$ cat src/rtl/eth_csr_pkg.sv
// eth_csr_pkg: shared state encoding and command-field constants for the Ethernet CSR master.
package eth_csr_pkg;
  typedef enum logic [2:0] {IDLE, WR_REQ, RD_REQ, RD_WAIT, DONE} t_eth_csr_state;
  localparam int ETH_CSR_WR_BIT = 16;
  localparam int ETH_CSR_RD_BIT = 17;
  localparam logic [31:0] ETH_CSR_TIMEOUT_DATA = 32'hDEAD_BEEF;
endpackage

$ cat src/rtl/eth_csr_mm_master_if.sv
// eth_csr_mm_master_if: Avalon-MM bus between the CSR master and the MAC/PHY management port.
interface eth_csr_mm_master_if #(
  parameter int ADDR_W = 16,
  parameter int DATA_W = 32
);
  logic [ADDR_W-1:0] address;
  logic              read;
  logic              write;
  logic [DATA_W-1:0] writedata;
  logic [DATA_W-1:0] readdata;
  logic              readdatavalid;
  logic              waitrequest;
  modport master(output address, read, write, writedata, input readdata, readdatavalid, waitrequest);
  modport slave(input address, read, write, writedata, output readdata, readdatavalid, waitrequest);
endinterface

$ cat src/rtl/eth_csr_timeout_cnt.sv
// eth_csr_timeout_cnt: counts enabled cycles since clear; expire flags cycle TIMEOUT_CYC-1.
module eth_csr_timeout_cnt #(
  parameter int TIMEOUT_CYC = 1024
) (
  input  logic clk,
  input  logic pck_cp2af_softReset_T1,
  input  logic clr,
  input  logic en,
  output logic expire
);
  localparam int W = $clog2(TIMEOUT_CYC + 1);
  logic [W-1:0] cnt_q, cnt_d;
  assign expire = en && (cnt_q == W'(TIMEOUT_CYC - 1));
  always_comb cnt_d = clr ? '0 : (en && !expire) ? cnt_q + 1'b1 : cnt_q;
  always_ff @(posedge clk or posedge pck_cp2af_softReset_T1)
    if (pck_cp2af_softReset_T1) cnt_q <= '0;
    else cnt_q <= cnt_d;
endmodule

$ cat src/rtl/eth_csr_mm_master.sv
// eth_csr_mm_master: runs one Avalon-MM transaction per host command level, reports status.
// Build with ETH_CSR_TIMEOUT_EN to abort transactions stalled for TIMEOUT_CYC cycles.
module eth_csr_mm_master
  import eth_csr_pkg::*;
#(
  parameter int ADDR_W = 16,
  parameter int DATA_W = 32,
  parameter int TIMEOUT_CYC = 1024
) (
  input  logic                 clk,
  input  logic                 pck_cp2af_softReset_T1,
  input  logic [31:0]          ctrl_addr,
  input  logic [DATA_W-1:0]    wr_data,
  output logic [DATA_W-1:0]    rd_data,
  output logic                 busy,
  output logic                 done,
  output logic                 err_timeout,
  output logic                 err_illegal,
  output logic [15:0]          txn_cnt,
  eth_csr_mm_master_if.master  avm
);
  t_eth_csr_state    state_q, state_d;
  logic [ADDR_W-1:0] addr_q, addr_d;
  logic [DATA_W-1:0] wdata_q, wdata_d, rd_data_q, rd_data_d;
  logic              busy_q, busy_d, done_q, done_d, err_to_q, err_to_d, err_il_q, err_il_d;
  logic              avm_read_q, avm_read_d, avm_write_q, avm_write_d;
  logic [15:0]       txn_cnt_q, txn_cnt_d;
  logic [1:0]        cmd;
  logic              accept, expire, unused_ok;
  assign cmd       = {ctrl_addr[ETH_CSR_RD_BIT], ctrl_addr[ETH_CSR_WR_BIT]};
  assign accept    = (state_q == IDLE) && (cmd != 2'b00);
  assign unused_ok = ^{ctrl_addr[31:18], 1'(TIMEOUT_CYC)};
`ifdef ETH_CSR_TIMEOUT_EN
  eth_csr_timeout_cnt #(.TIMEOUT_CYC(TIMEOUT_CYC)) u_timeout (
    .clk(clk),
    .pck_cp2af_softReset_T1(pck_cp2af_softReset_T1),
    .clr(accept),
    .en(state_q inside {WR_REQ, RD_REQ, RD_WAIT}),
    .expire(expire)
  );
`else
  assign expire = 1'b0;
`endif
  always_comb begin
    state_d     = state_q;
    addr_d      = addr_q;
    wdata_d     = wdata_q;
    rd_data_d   = rd_data_q;
    busy_d      = busy_q;
    done_d      = done_q;
    err_to_d    = err_to_q;
    err_il_d    = err_il_q;
    avm_read_d  = avm_read_q;
    avm_write_d = avm_write_q;
    txn_cnt_d   = txn_cnt_q;
    case (state_q)
      IDLE: if (accept) begin
        addr_d      = ctrl_addr[ADDR_W-1:0];
        wdata_d     = wr_data;
        busy_d      = 1'b1;
        done_d      = 1'b0;
        err_to_d    = 1'b0;
        err_il_d    = (cmd == 2'b11);
        avm_write_d = (cmd == 2'b01);
        avm_read_d  = (cmd == 2'b10);
        state_d     = (cmd == 2'b11) ? DONE : (cmd == 2'b01) ? WR_REQ : RD_REQ;
      end
      WR_REQ: if (!avm.waitrequest || expire) begin
        avm_write_d = 1'b0;
        err_to_d    = avm.waitrequest;
        state_d     = DONE;
      end
      RD_REQ: if (!avm.waitrequest) begin
        avm_read_d = 1'b0;
        state_d    = RD_WAIT;
      end else if (expire) begin
        avm_read_d = 1'b0;
        err_to_d   = 1'b1;
        rd_data_d  = DATA_W'(ETH_CSR_TIMEOUT_DATA);
        state_d    = DONE;
      end
      RD_WAIT: if (avm.readdatavalid || expire) begin
        err_to_d  = !avm.readdatavalid;
        rd_data_d = avm.readdatavalid ? avm.readdata : DATA_W'(ETH_CSR_TIMEOUT_DATA);
        state_d   = DONE;
      end
      DONE: begin
        // done is always clear on entry, so !done_q marks the first DONE cycle
        if (!done_q) begin
          done_d    = 1'b1;
          busy_d    = 1'b0;
          txn_cnt_d = txn_cnt_q + 16'd1;
        end
        if (cmd == 2'b00) state_d = IDLE;
      end
      default: state_d = IDLE;
    endcase
  end
  always_ff @(posedge clk or posedge pck_cp2af_softReset_T1)
    if (pck_cp2af_softReset_T1) begin
      state_q     <= IDLE;
      addr_q      <= '0;
      wdata_q     <= '0;
      rd_data_q   <= '0;
      busy_q      <= 1'b0;
      done_q      <= 1'b0;
      err_to_q    <= 1'b0;
      err_il_q    <= 1'b0;
      avm_read_q  <= 1'b0;
      avm_write_q <= 1'b0;
      txn_cnt_q   <= '0;
    end else begin
      state_q     <= state_d;
      addr_q      <= addr_d;
      wdata_q     <= wdata_d;
      rd_data_q   <= rd_data_d;
      busy_q      <= busy_d;
      done_q      <= done_d;
      err_to_q    <= err_to_d;
      err_il_q    <= err_il_d;
      avm_read_q  <= avm_read_d;
      avm_write_q <= avm_write_d;
      txn_cnt_q   <= txn_cnt_d;
    end
  assign rd_data       = rd_data_q;
  assign busy          = busy_q;
  assign done          = done_q;
  assign err_timeout   = err_to_q;
  assign err_illegal   = err_il_q;
  assign txn_cnt       = txn_cnt_q;
  assign avm.address   = addr_q;
  assign avm.writedata = wdata_q;
  assign avm.read      = avm_read_q;
  assign avm.write     = avm_write_q;
endmodule

$ cat src/flat_wrapper.sv
// flat-port wrapper written by rule: the top's interface ports become plain ports
module eth_csr_mm_master_flat import eth_csr_pkg::*;
#(
  parameter int ADDR_W = 16,
  parameter int DATA_W = 32,
  parameter int TIMEOUT_CYC = 1024
)
  (clk, pck_cp2af_softReset_T1, ctrl_addr, wr_data, rd_data, busy, done, err_timeout, err_illegal, txn_cnt, avm_address, avm_read, avm_write, avm_writedata, avm_readdata, avm_readdatavalid, avm_waitrequest);
  eth_csr_mm_master_if #(.ADDR_W(ADDR_W), .DATA_W(DATA_W)) avm_i ();
  input  logic clk;
  input  logic pck_cp2af_softReset_T1;
  input  logic [31:0] ctrl_addr;
  input  logic [DATA_W-1:0] wr_data;
  output logic [DATA_W-1:0] rd_data;
  output logic busy;
  output logic done;
  output logic err_timeout;
  output logic err_illegal;
  output logic [15:0] txn_cnt;
  output wire logic [$bits(avm_i.address)-1:0] avm_address;
  output wire logic [$bits(avm_i.read)-1:0] avm_read;
  output wire logic [$bits(avm_i.write)-1:0] avm_write;
  output wire logic [$bits(avm_i.writedata)-1:0] avm_writedata;
  input wire logic [$bits(avm_i.readdata)-1:0] avm_readdata;
  input wire logic [$bits(avm_i.readdatavalid)-1:0] avm_readdatavalid;
  input wire logic [$bits(avm_i.waitrequest)-1:0] avm_waitrequest;
  assign avm_address = avm_i.address;
  assign avm_read = avm_i.read;
  assign avm_write = avm_i.write;
  assign avm_writedata = avm_i.writedata;
  assign avm_i.readdata = avm_readdata;
  assign avm_i.readdatavalid = avm_readdatavalid;
  assign avm_i.waitrequest = avm_waitrequest;
  eth_csr_mm_master #(.ADDR_W(ADDR_W), .DATA_W(DATA_W), .TIMEOUT_CYC(TIMEOUT_CYC)) u_core (.clk(clk), .pck_cp2af_softReset_T1(pck_cp2af_softReset_T1), .ctrl_addr(ctrl_addr), .wr_data(wr_data), .rd_data(rd_data), .busy(busy), .done(done), .err_timeout(err_timeout), .err_illegal(err_illegal), .txn_cnt(txn_cnt), .avm(avm_i));
endmodule
$ cat config.mk
export PLATFORM = asap7
export DESIGN_NAME = eth_csr_mm_master_flat
export DESIGN_NICKNAME = d
export VERILOG_FILES = /design/src/rtl/eth_csr_pkg.sv /design/src/rtl/eth_csr_mm_master_if.sv /design/src/rtl/eth_csr_timeout_cnt.sv /design/src/rtl/eth_csr_mm_master.sv /design/src/flat_wrapper.sv
export SDC_FILE = /design/constraint.sdc
export NUM_CORES = 1
export LEC_CHECK = 0
export ABC_AREA = 1
export BUFFER_PORTS_ARGS = -buffer_cell BUFx2_ASAP7_75t_R
export CAP_MARGIN = 20
export CORE_UTILIZATION = 40
export CORNER = TC
export CTS_CLUSTER_SIZE = 10
export DETAILED_ROUTE_END_ITERATION = 8
export GPL_TIMING_DRIVEN = 0
export PLACE_DENSITY = 0.67
export SLEW_MARGIN = 20
export SYNTH_ARGS = -nofsm -noshare
export SYNTH_HDL_FRONTEND = slang
export SYNTH_SLANG_ARGS = --single-unit
$ cat constraint.sdc
# times in ps, capacitances in fF
create_clock -name clk -period 380 [get_ports clk]
set_input_delay 38 -clock clk [delete_from_list [all_inputs] [get_ports clk]]
set_output_delay 38 -clock clk [all_outputs]
set_load 1 [all_outputs]
==> out/metrics.cfg, run 1 <==
[worst_setup_path]
startpoint=u_core.state_q[0]
critical_path_class=reg -> reg
required_ps=430
reg2reg_from=u_core.state_q[0]
end_kind=flop
worstPathArrival_ps=335
r2r-end=u_core.txn_cnt[10]
r2r_cells=5
r2r_setup_slack_ps=95
cp-start-kind=flop
critPathMaxFanout=9

[power]
irDropWorstVdd_v=0.00371
p_leak_nw=70.6
power_mw=1.51
powerDensity_nw_per_um2=14200

[timing]
hold_viol=0
slew_headroom=0.721
rsz0062_at_grt=no
final.setup_skew_ps=4.32
fin_crit_ps=285
max_freq_mhz=3500
drv_slew=0
worst_pin_slew_ps=89.4
finalCritPeriodShare=0.751
setup-violations-final=0

[grt]
track_usage=0.0841
grt_pass1_wl_um=2680
grt_pass1_vias=5787
grt_start_max_net_pins=48
grt.overflow.total=0

[synth]
yosysWarningCount=1
synth_top_area_frac=0.541
ys_ff_latch=105
synth_area_leaders=DFFASRHQNx1 54%, AO21x1 10%, NOR2x1 7.5%
syn_area_per_cell_sq_um=0.145
yosysSeqAreaShare=0.541
synthArstFlopShare=1.00
yosysTopAreaCell=DFFASRHQNx1
syn_area_sq_um=73.6
yosysMostFrequentCell=INVx1
yosysUniqueCellTypes=32
synth_ff_type=DFFASRHQNx1
synth_commonest_cells=111 x INVx1, 105 x DFFASRHQNx1, 86 x AO21x1, 63 x NOR2x1, 33 x AND3x1
synth_cells=507

[cts]
clk_latency_ps=66
cts.sinks=105
cts.path.max_buffers=2
cts_tree=done
clock-root-buffer=BUFx4
cts_made_buffers=9
htreeDepth=3
path_clk_slew_ps=33
cts_setup_buffers=0

[die]
die_w_um=15.6
fp.coreArea_sq_um=179
start_util=0.412
ios=202
die_y_um=15.6
dieArea_sq_um=242
rows=49

[place]
portBuffers=187
hpwl_um=1240
place_congestion=0.570

[routing]
finalWirelength_um=1670
vias_per_cell=5.71
wl_m4_um=155
drc=0
top_layer_used=M5
antenna_left=0
wl_m2_um=569
routedWlPerCell_um=1.63
wl_m3_um=820
first_pass_iters=6
vias=5862
drt_iter0_markers=99

[finish]
nets=1023
final_core_util=0.592
syn2layout_area_growth_pct=43.7
antennaDiodeCount=0
post_route_cells_drive_above_1_share=0.403

[status]
outcome=completed

[min_path]
min-delay-path-class=in -> reg
min_to=u_core.avm.writedata[8]
hold_start=wr_data[8]
whs_path_depth=3

[run]
drv_cap=0

## worst max-delay path, stage by stage, from the launching register on
cell and delay, ps:
DFFASRHQNx1 97, NAND2x2 43, NOR3x2 38, NAND2x2 34, NOR2x1 18, XOR2x2 34
## flip-flops by register name, indices dropped and copies added (netlist names)
signal and cells:
u_core.avm.address 16, u_core.avm.read 1, u_core.avm.write 1, u_core.avm.writedata 32, u_core.busy 1, u_core.done 1
u_core.err_illegal 1, u_core.err_timeout 1, u_core.rd_data 32, u_core.state_q 3, u_core.txn_cnt 16
## metal layers
metal / vias up / global-route usage
M1: 2272 / -
M2: 3075 / 0.172
M3: 385 / 0.168
M4: 130 / 0.0280
M5: 0 / 0.0474
M6: 0 / 0
M7: - / 0
## power by group
part / internal [mW] / switching [mW]
Sequential: 0.504 / 0.0881
Clock: 0.0638 / 0.111
Combinational: 0.368 / 0.370
## area by class of cell
type	instances	area [sq um]
Buffer	22	2.10
Clock buffer	11	1.20
Clock inverter	5	0.671
Fill cell	952	72.9
Inverter	115	5.13
Multi-Input combinational cell	264	26.5
Sequential cell	105	39.8
Tap cell	98	2.86
Tie cell	105	4.59
Timing Repair Buffer	301	22.8
## metrics by stage
stage	std cells	setup TNS [ps]	instance area, sq um	setup WS (ps)	hold WS [ps]
3_5_place_dp	899	0	95.7	100	58.2
6_report	1026	0	106	94.5	3.55
2_1_floorplan	611	0	78.1	62.5	45.9
3_3_place_gp	896	-2748	94.6	-30.6	56.2
4_1_cts	998	0	104	94.6	0.124
5_1_grt	1026	0	106	84.3	-1.09
## worst max path at each step
stage / slack, ps / end / depth (start not counted)
5_1_grt: 84 / u_core.txn_cnt[10] / 5
2_1_floorplan: 63 / u_core.avm.address[0] / 1
3_5_place_dp: 100 / u_core.txn_cnt[7] / 6
4_1_cts: 95 / u_core.txn_cnt[10] / 5
6_report: 95 / u_core.txn_cnt[10] / 5
3_3_place_gp: -31 / u_core.rd_data[9] / 2
## logic make-up after synthesis
group                     count (synthesis)  share of synthesized area
and+or+nand+nor                         148                      0.206
DFF                                     105                      0.541
xor gates and xnor gates                  9                     0.0200
other                                     1                   0.000595
AOI/OAI and AO/OA                       107                      0.135
buffers and inverters                   137                     0.0977
## layout by cell type, fill, tap and decap left out, types with 5 or more instances in the layout
cell type	synthesis	final
INVx1	111	110
AND3x1	33	33
NAND2x2	6	6
DFFASRHQNx1	105	105
AOI21x1	5	5
NOR2x1	63	63
NOR3x1	11	11
NAND3x1	5	5
OAI21x1	6	6
BUFx4	0	9
OA21x2	7	7
XOR2x2	7	7
BUFx2	14	313
NAND2x1	19	19
AO21x1	86	86
TIEHIx1	1	105
## repair_timing
action                    4_1_cts  5_1_grt
resized for setup               0        0
hold endpoints to repair      127       28
hold buffers                   83       28
Note: power is estimated with default switching activity, not from simulation.
==> run 2, diff against run 1 <==
clock period = 280 ps   (was 380 ps; I/O delays follow)
==> run 2 against run 1 <==
Effect of this change: flip-flop and latch count unchanged; hold slack worse by 1.7 ps; register-to-register slack worse by 78 ps; worst setup slack worse by 78 ps; die area unchanged; clock skew up 0.53 ps; non-clock buffer count up 43; global-route usage up 0.53 points.
==> out/metrics.cfg, run 2 (synthesis results as in run 1) <==
[status]
outcome=completed  ; unchanged

[die]
rows=49  ; unchanged
die_y_um=15.6  ; unchanged
die_w_um=15.6  ; unchanged
dieArea_sq_um=242  ; unchanged
start_util=0.412  ; unchanged
ios=202  ; unchanged
fp.coreArea_sq_um=179  ; unchanged

[timing]
slew_headroom=0.765  ; was 0.721
final.setup_skew_ps=4.85  ; was 4.32 ps
worst_pin_slew_ps=75.1  ; was 89.4 ps
drv_slew=0  ; unchanged
max_freq_mhz=3790  ; was 3500 MHz
whs_ps=1.85  ; was 3.55 ps
timing.setup.tns_ps=0  ; unchanged
rsz0062_at_grt=no  ; unchanged
finalCritPeriodShare=0.942  ; was 0.751
setup-violations-final=0  ; unchanged
fin_crit_ps=264  ; was 285 ps
hold_viol=0  ; unchanged

[worst_setup_path]
critPathMaxFanout=9  ; unchanged
worstPathArrival_ps=315  ; was 335 ps
path_cells=BUFx12f -> NAND2x2 -> NOR3x2 -> NAND2x2 -> NOR2x1 -> XOR2x2  ; was NAND2x2 -> NOR3x2 -> NAND2x2 -> NOR2x1 -> XOR2x2
crit_slowest_cell=DFFASRHQNx1  ; unchanged
crit_top_cell=NAND2x2  ; unchanged
end_kind=flop  ; unchanged
path_delay_family=simple AND/OR/NAND/NOR gates  ; unchanged
critical_path_class=reg -> reg  ; unchanged
required_ps=331  ; was 430 ps
slowest_delay_ps=73  ; was 97 ps
cp-start-kind=flop  ; unchanged
path_buf_inv=1  ; was 0

[cts]
cts.path.max_buffers=2  ; unchanged
htreeDepth=3  ; unchanged
path_clk_slew_ps=36  ; was 33 ps
postCtsResizedCells=0  ; unchanged
clk_latency_ps=67  ; was 66 ps
cts.sinks=105  ; unchanged
clock-root-buffer=BUFx4  ; unchanged
cts_tree=done  ; unchanged
cts_made_buffers=9  ; unchanged

[place]
portBuffers=187  ; unchanged
place_congestion=0.569  ; was 0.570
hpwl_um=1270  ; was 1240 um

[routing]
finalWirelength_um=1770  ; was 1670 um
vias=6135  ; was 5,862
first_pass_iters=4  ; was 6
antenna_left=0  ; unchanged
routedWlPerCell_um=1.66  ; was 1.63 um
drt_iter0_markers=90  ; was 99
drc=0  ; unchanged
vias_per_cell=5.74  ; was 5.71

[grt]
grt_pass1_vias=6057  ; was 5,787
track_usage=0.0894  ; was 0.0841
grt_pass1_wl_um=2850  ; was 2680 um
grt_start_max_net_pins=41  ; was 48
grt.overflow.total=0  ; unchanged

[finish]
syn2layout_area_growth_pct=47.6  ; was 43.7%
post_route_cells_drive_above_1_share=0.429  ; was 0.403
final_cell_mix=355 x BUFx2, 110 x INVx1, 105 x DFFASRHQNx1, 105 x TIEHIx1, 86 x AO21x1  ; was 313 x BUFx2, 110 x INVx1, 105 x DFFASRHQNx1, 105 x TIEHIx1, 86 x AO21x1
nets=1066  ; was 1,023
antennaDiodeCount=0  ; unchanged
final_core_util=0.608  ; was 0.592
final_common_cell=BUFx2  ; unchanged

[power]
p_leak_nw=73.5  ; was 70.6 nW
power_mw=2.08  ; was 1.51 mW
powerDensity_nw_per_um2=19200  ; was 14,200 nW/um^2
irDropWorstVdd_v=0.00473  ; was 0.00371 V

[run]
drv_cap=0  ; unchanged

[min_path]
min-delay-path-class=in -> reg  ; unchanged

run 2: path summary, 6_finish.rpt:
check                                        from                     to  slack [ps]  depth (start not counted)
min in group asynchronous  pck_cp2af_softReset_T1  u_core.avm.address[3]           4                          4
hold reg to reg                  u_core.avm.write       u_core.avm.write          56                          1
setup reg to reg                u_core.state_q[1]     u_core.txn_cnt[10]          16                          6
max in group asynchronous  pck_cp2af_softReset_T1     u_core.rd_data[28]         189                          5
hold / removal                    avm_readdata[6]      u_core.rd_data[6]           2                          4
setup / recovery                u_core.state_q[1]     u_core.txn_cnt[10]          16                          6
run 2: cell type report:
class | count | area (sq um)
Inverter | 115 | 5.13
Timing Repair Buffer | 344 | 25.8
Clock inverter | 5 | 0.569
Tie cell | 105 | 4.59
Fill cell | 909 | 70.1
Multi-Input combinational cell | 264 | 26.5
Clock buffer | 11 | 1.20
Tap cell | 98 | 2.86
Buffer | 22 | 2.10
Sequential cell | 105 | 39.8
run 2: per-layer routing:
metal / share of wire / routed length (um) / vias up / track usage
M3: 0.52 / 918 / 381 / 0.191
M5: 0.067 / 119 / 0 / 0.0398
M1: - / - / 2357 / -
M4: 0.085 / 151 / 124 / 0.0348
M2: 0.33 / 582 / 3273 / 0.171
M7: 0 / 0 / - / 0
M6: 0 / 0 / 0 / 0
run 2: through the flow:
stage / worst slack (ps) / area (sq um) / std cells
global route: 9.99 / 109 / 1069
detailed placement: 3.48 / 95.4 / 898
finish: 16.3 / 109 / 1069
CTS: 17.2 / 107 / 1049
floorplan: 21.2 / 78.1 / 611
global placement: 4.57 / 94.6 / 896
run 2: worst reg2reg max path, stage delays in order (launching register included):
cell         delay (ps)
DFFASRHQNx1          73
BUFx12f              29
NAND2x2              21
NOR3x2               36
NAND2x2              37
NOR2x1               18
XOR2x2               34
run 2: what timing repair did:
action,CTS,global route
hold buffers,133,20
setup buffers,2,0
setup endpoints to repair,3,0
endpoints found under the hold margin,109,20
run 2: power by group:
part           internal [mW]  switching [mW]  leakage (nW)
clock                 0.0897           0.160          2.19
sequential             0.684           0.117          17.4
combinational          0.513           0.515          53.9
==> run 3, diff against run 2 <==
CTS_BUF_LIST = BUFx4_ASAP7_75t_R BUFx8_ASAP7_75t_R BUFx16f_ASAP7_75t_R   (was unset)
==> run 3 against run 2 <==
Effect of this change: sequential share of layout area hardly changed; clock skew is essentially flat; largest power group unchanged; die area is the same; via count is essentially flat; first-iteration DRC count is 4.4% higher; utilization down 0.065 points; maximum frequency barely moved; worst setup slack worse by 0.075 ps.
==> out/metrics.cfg, run 3 (synthesis results as in run 1) <==
[routing]
first_pass_iters=4  ; unchanged
drt_iter0_markers=94  ; was 90
vias_per_cell=5.74  ; about the same
wl_m4_um=153  ; was 151 um
vias=6137  ; was 6,135
wl_m3_um=921  ; was 918 um
finalWirelength_um=1770  ; about the same
wl_m2_um=579  ; was 582 um
antenna_left=0  ; unchanged
drc=0  ; unchanged
routedWlPerCell_um=1.66  ; about the same

[worst_setup_path]
end_kind=flop  ; unchanged
worstPathArrival_ps=315  ; about the same
cp-start-kind=flop  ; unchanged
r2r_setup_slack_ps=16  ; about the same
critical_path_class=reg -> reg  ; unchanged
critPathMaxFanout=9  ; unchanged
required_ps=331  ; about the same

[timing]
slew_headroom=0.767  ; was 0.765
hold_viol=0  ; unchanged
drv_slew=0  ; unchanged
setup-violations-final=0  ; unchanged
finalCritPeriodShare=0.942  ; about the same
max_freq_mhz=3790  ; about the same
rsz0062_at_grt=no  ; unchanged
fin_crit_ps=264  ; about the same
timing.setup.tns_ps=0  ; unchanged
final.setup_skew_ps=4.86  ; was 4.85 ps
worst_pin_slew_ps=74.7  ; was 75.1 ps

[cts]
cts_tree=done  ; unchanged
postCtsResizedCells=0  ; unchanged
htreeDepth=3  ; unchanged
cts.path.max_buffers=2  ; unchanged
path_clk_slew_ps=36  ; about the same
cts_made_buffers=9  ; unchanged
cts.sinks=105  ; unchanged
clk_latency_ps=67  ; about the same
clock-root-buffer=BUFx4  ; unchanged

[grt]
grt_pass1_vias=6069  ; was 6,057
grt_start_max_net_pins=41  ; unchanged
grt.overflow.total=0  ; unchanged
grt_pass1_wl_um=2850  ; about the same
track_usage=0.0895  ; was 0.0894

[finish]
nets=1066  ; unchanged
fin_area_sq_um=108  ; was 109 sq um
final_cell_mix=354 x BUFx2, 110 x INVx1, 105 x DFFASRHQNx1, 105 x TIEHIx1, 86 x AO21x1  ; was 355 x BUFx2, 110 x INVx1, 105 x DFFASRHQNx1, 105 x TIEHIx1, 86 x AO21x1
post_route_cells_drive_above_1_share=0.429  ; unchanged
fill_cells=914  ; was 909
final_common_cell=BUFx2  ; unchanged
syn2layout_area_growth_pct=47.4  ; was 47.6%
antennaDiodeCount=0  ; unchanged
final_core_util=0.607  ; was 0.608

[place]
placed_area_sq_um=95.4  ; unchanged
portBuffers=187  ; unchanged
hpwl_um=1270  ; unchanged
place_congestion=0.569  ; unchanged

[die]
dieArea_sq_um=242  ; unchanged
fp.coreArea_sq_um=179  ; unchanged
die_y_um=15.6  ; unchanged
die_w_um=15.6  ; unchanged
rows=49  ; unchanged
ios=202  ; unchanged
start_util=0.412  ; unchanged

[run]
drv_cap=0  ; unchanged

[power]
powerDensity_nw_per_um2=19100  ; was 19,200 nW/um^2
irDropWorstVdd_v=0.00472  ; was 0.00473 V
p_leak_nw=73.3  ; was 73.5 nW

[min_path]
min-delay-path-class=in -> reg  ; unchanged

[status]
outcome=completed  ; unchanged

==> run 3: timing repair <==
item                                   4_1_cts  5_1_grt
setup endpoints to repair                    3        0
hold buffers                               133       20
setup buffers                                2        0
endpoints found under the hold margin      109       20
==> run 3: final cells by class <==
class,instances,area (sq um),area share
flip-flops and latches,105,39.8,0.367
multi-input cells,264,26.5,0.245
repair buffers,344,25.8,0.238
inverters,115,5.13,0.0473
tie cells,105,4.59,0.0424
well taps,98,2.86,0.0264
plain buffers,22,2.10,0.0194
clock buffers,10,1.02,0.00941
clock inverters,6,0.627,0.00578
==> run 3: path summary, 6_finish.rpt <==
| path | start | end | cells after the start |
|---|---|---|---|
| min | avm_readdata[6] | u_core.rd_data[6] | 4 |
| max reg2reg | u_core.state_q[1] | u_core.txn_cnt[10] | 6 |
| min in group asynchronous | pck_cp2af_softReset_T1 | u_core.avm.address[3] | 4 |
| min reg2reg | u_core.avm.write | u_core.avm.write | 1 |
| max | u_core.state_q[1] | u_core.txn_cnt[10] | 6 |
| max in group asynchronous | pck_cp2af_softReset_T1 | u_core.rd_data[28] | 5 |
==> run 3: worst max-delay path: stages (launching register included) <==
cell and delay (ps):
DFFASRHQNx1 73, BUFx12f 28, NAND2x2 20, NOR3x2 35, NAND2x2 35, NOR2x1 18
XOR2x2 34
==> run 3: per-layer routing <==
layer / share of wire / global-route usage / vias to the layer above
M1: - / - / 2357
M2: 0.33 / 0.172 / 3265
M3: 0.52 / 0.191 / 391
M4: 0.086 / 0.0348 / 124
M5: 0.067 / 0.0398 / 0
M6: 0 / 0 / 0
M7: 0 / 0 / -
==> run 3: per-stage QoR <==
stage / std cells / hold WS, ps / power (mW) / worst slack (ps)
global route: 1069 / 0.0120 / 2.15 / 9.99
CTS: 1049 / 0.148 / 2.07 / 17.2
floorplan: 611 / 35.9 / 1.48 / 21.2
global placement: 896 / 52.7 / 1.78 / 4.57
detailed placement: 898 / 48.8 / 1.79 / 3.48
finish: 1069 / 1.47 / 2.07 / 16.2
==> run 3: report_power, final <==
part / internal, mW / switching, mW / total, mW
registers: 0.684 / 0.117 / 0.801
logic: 0.513 / 0.515 / 1.03
clock network: 0.0785 / 0.160 / 0.238
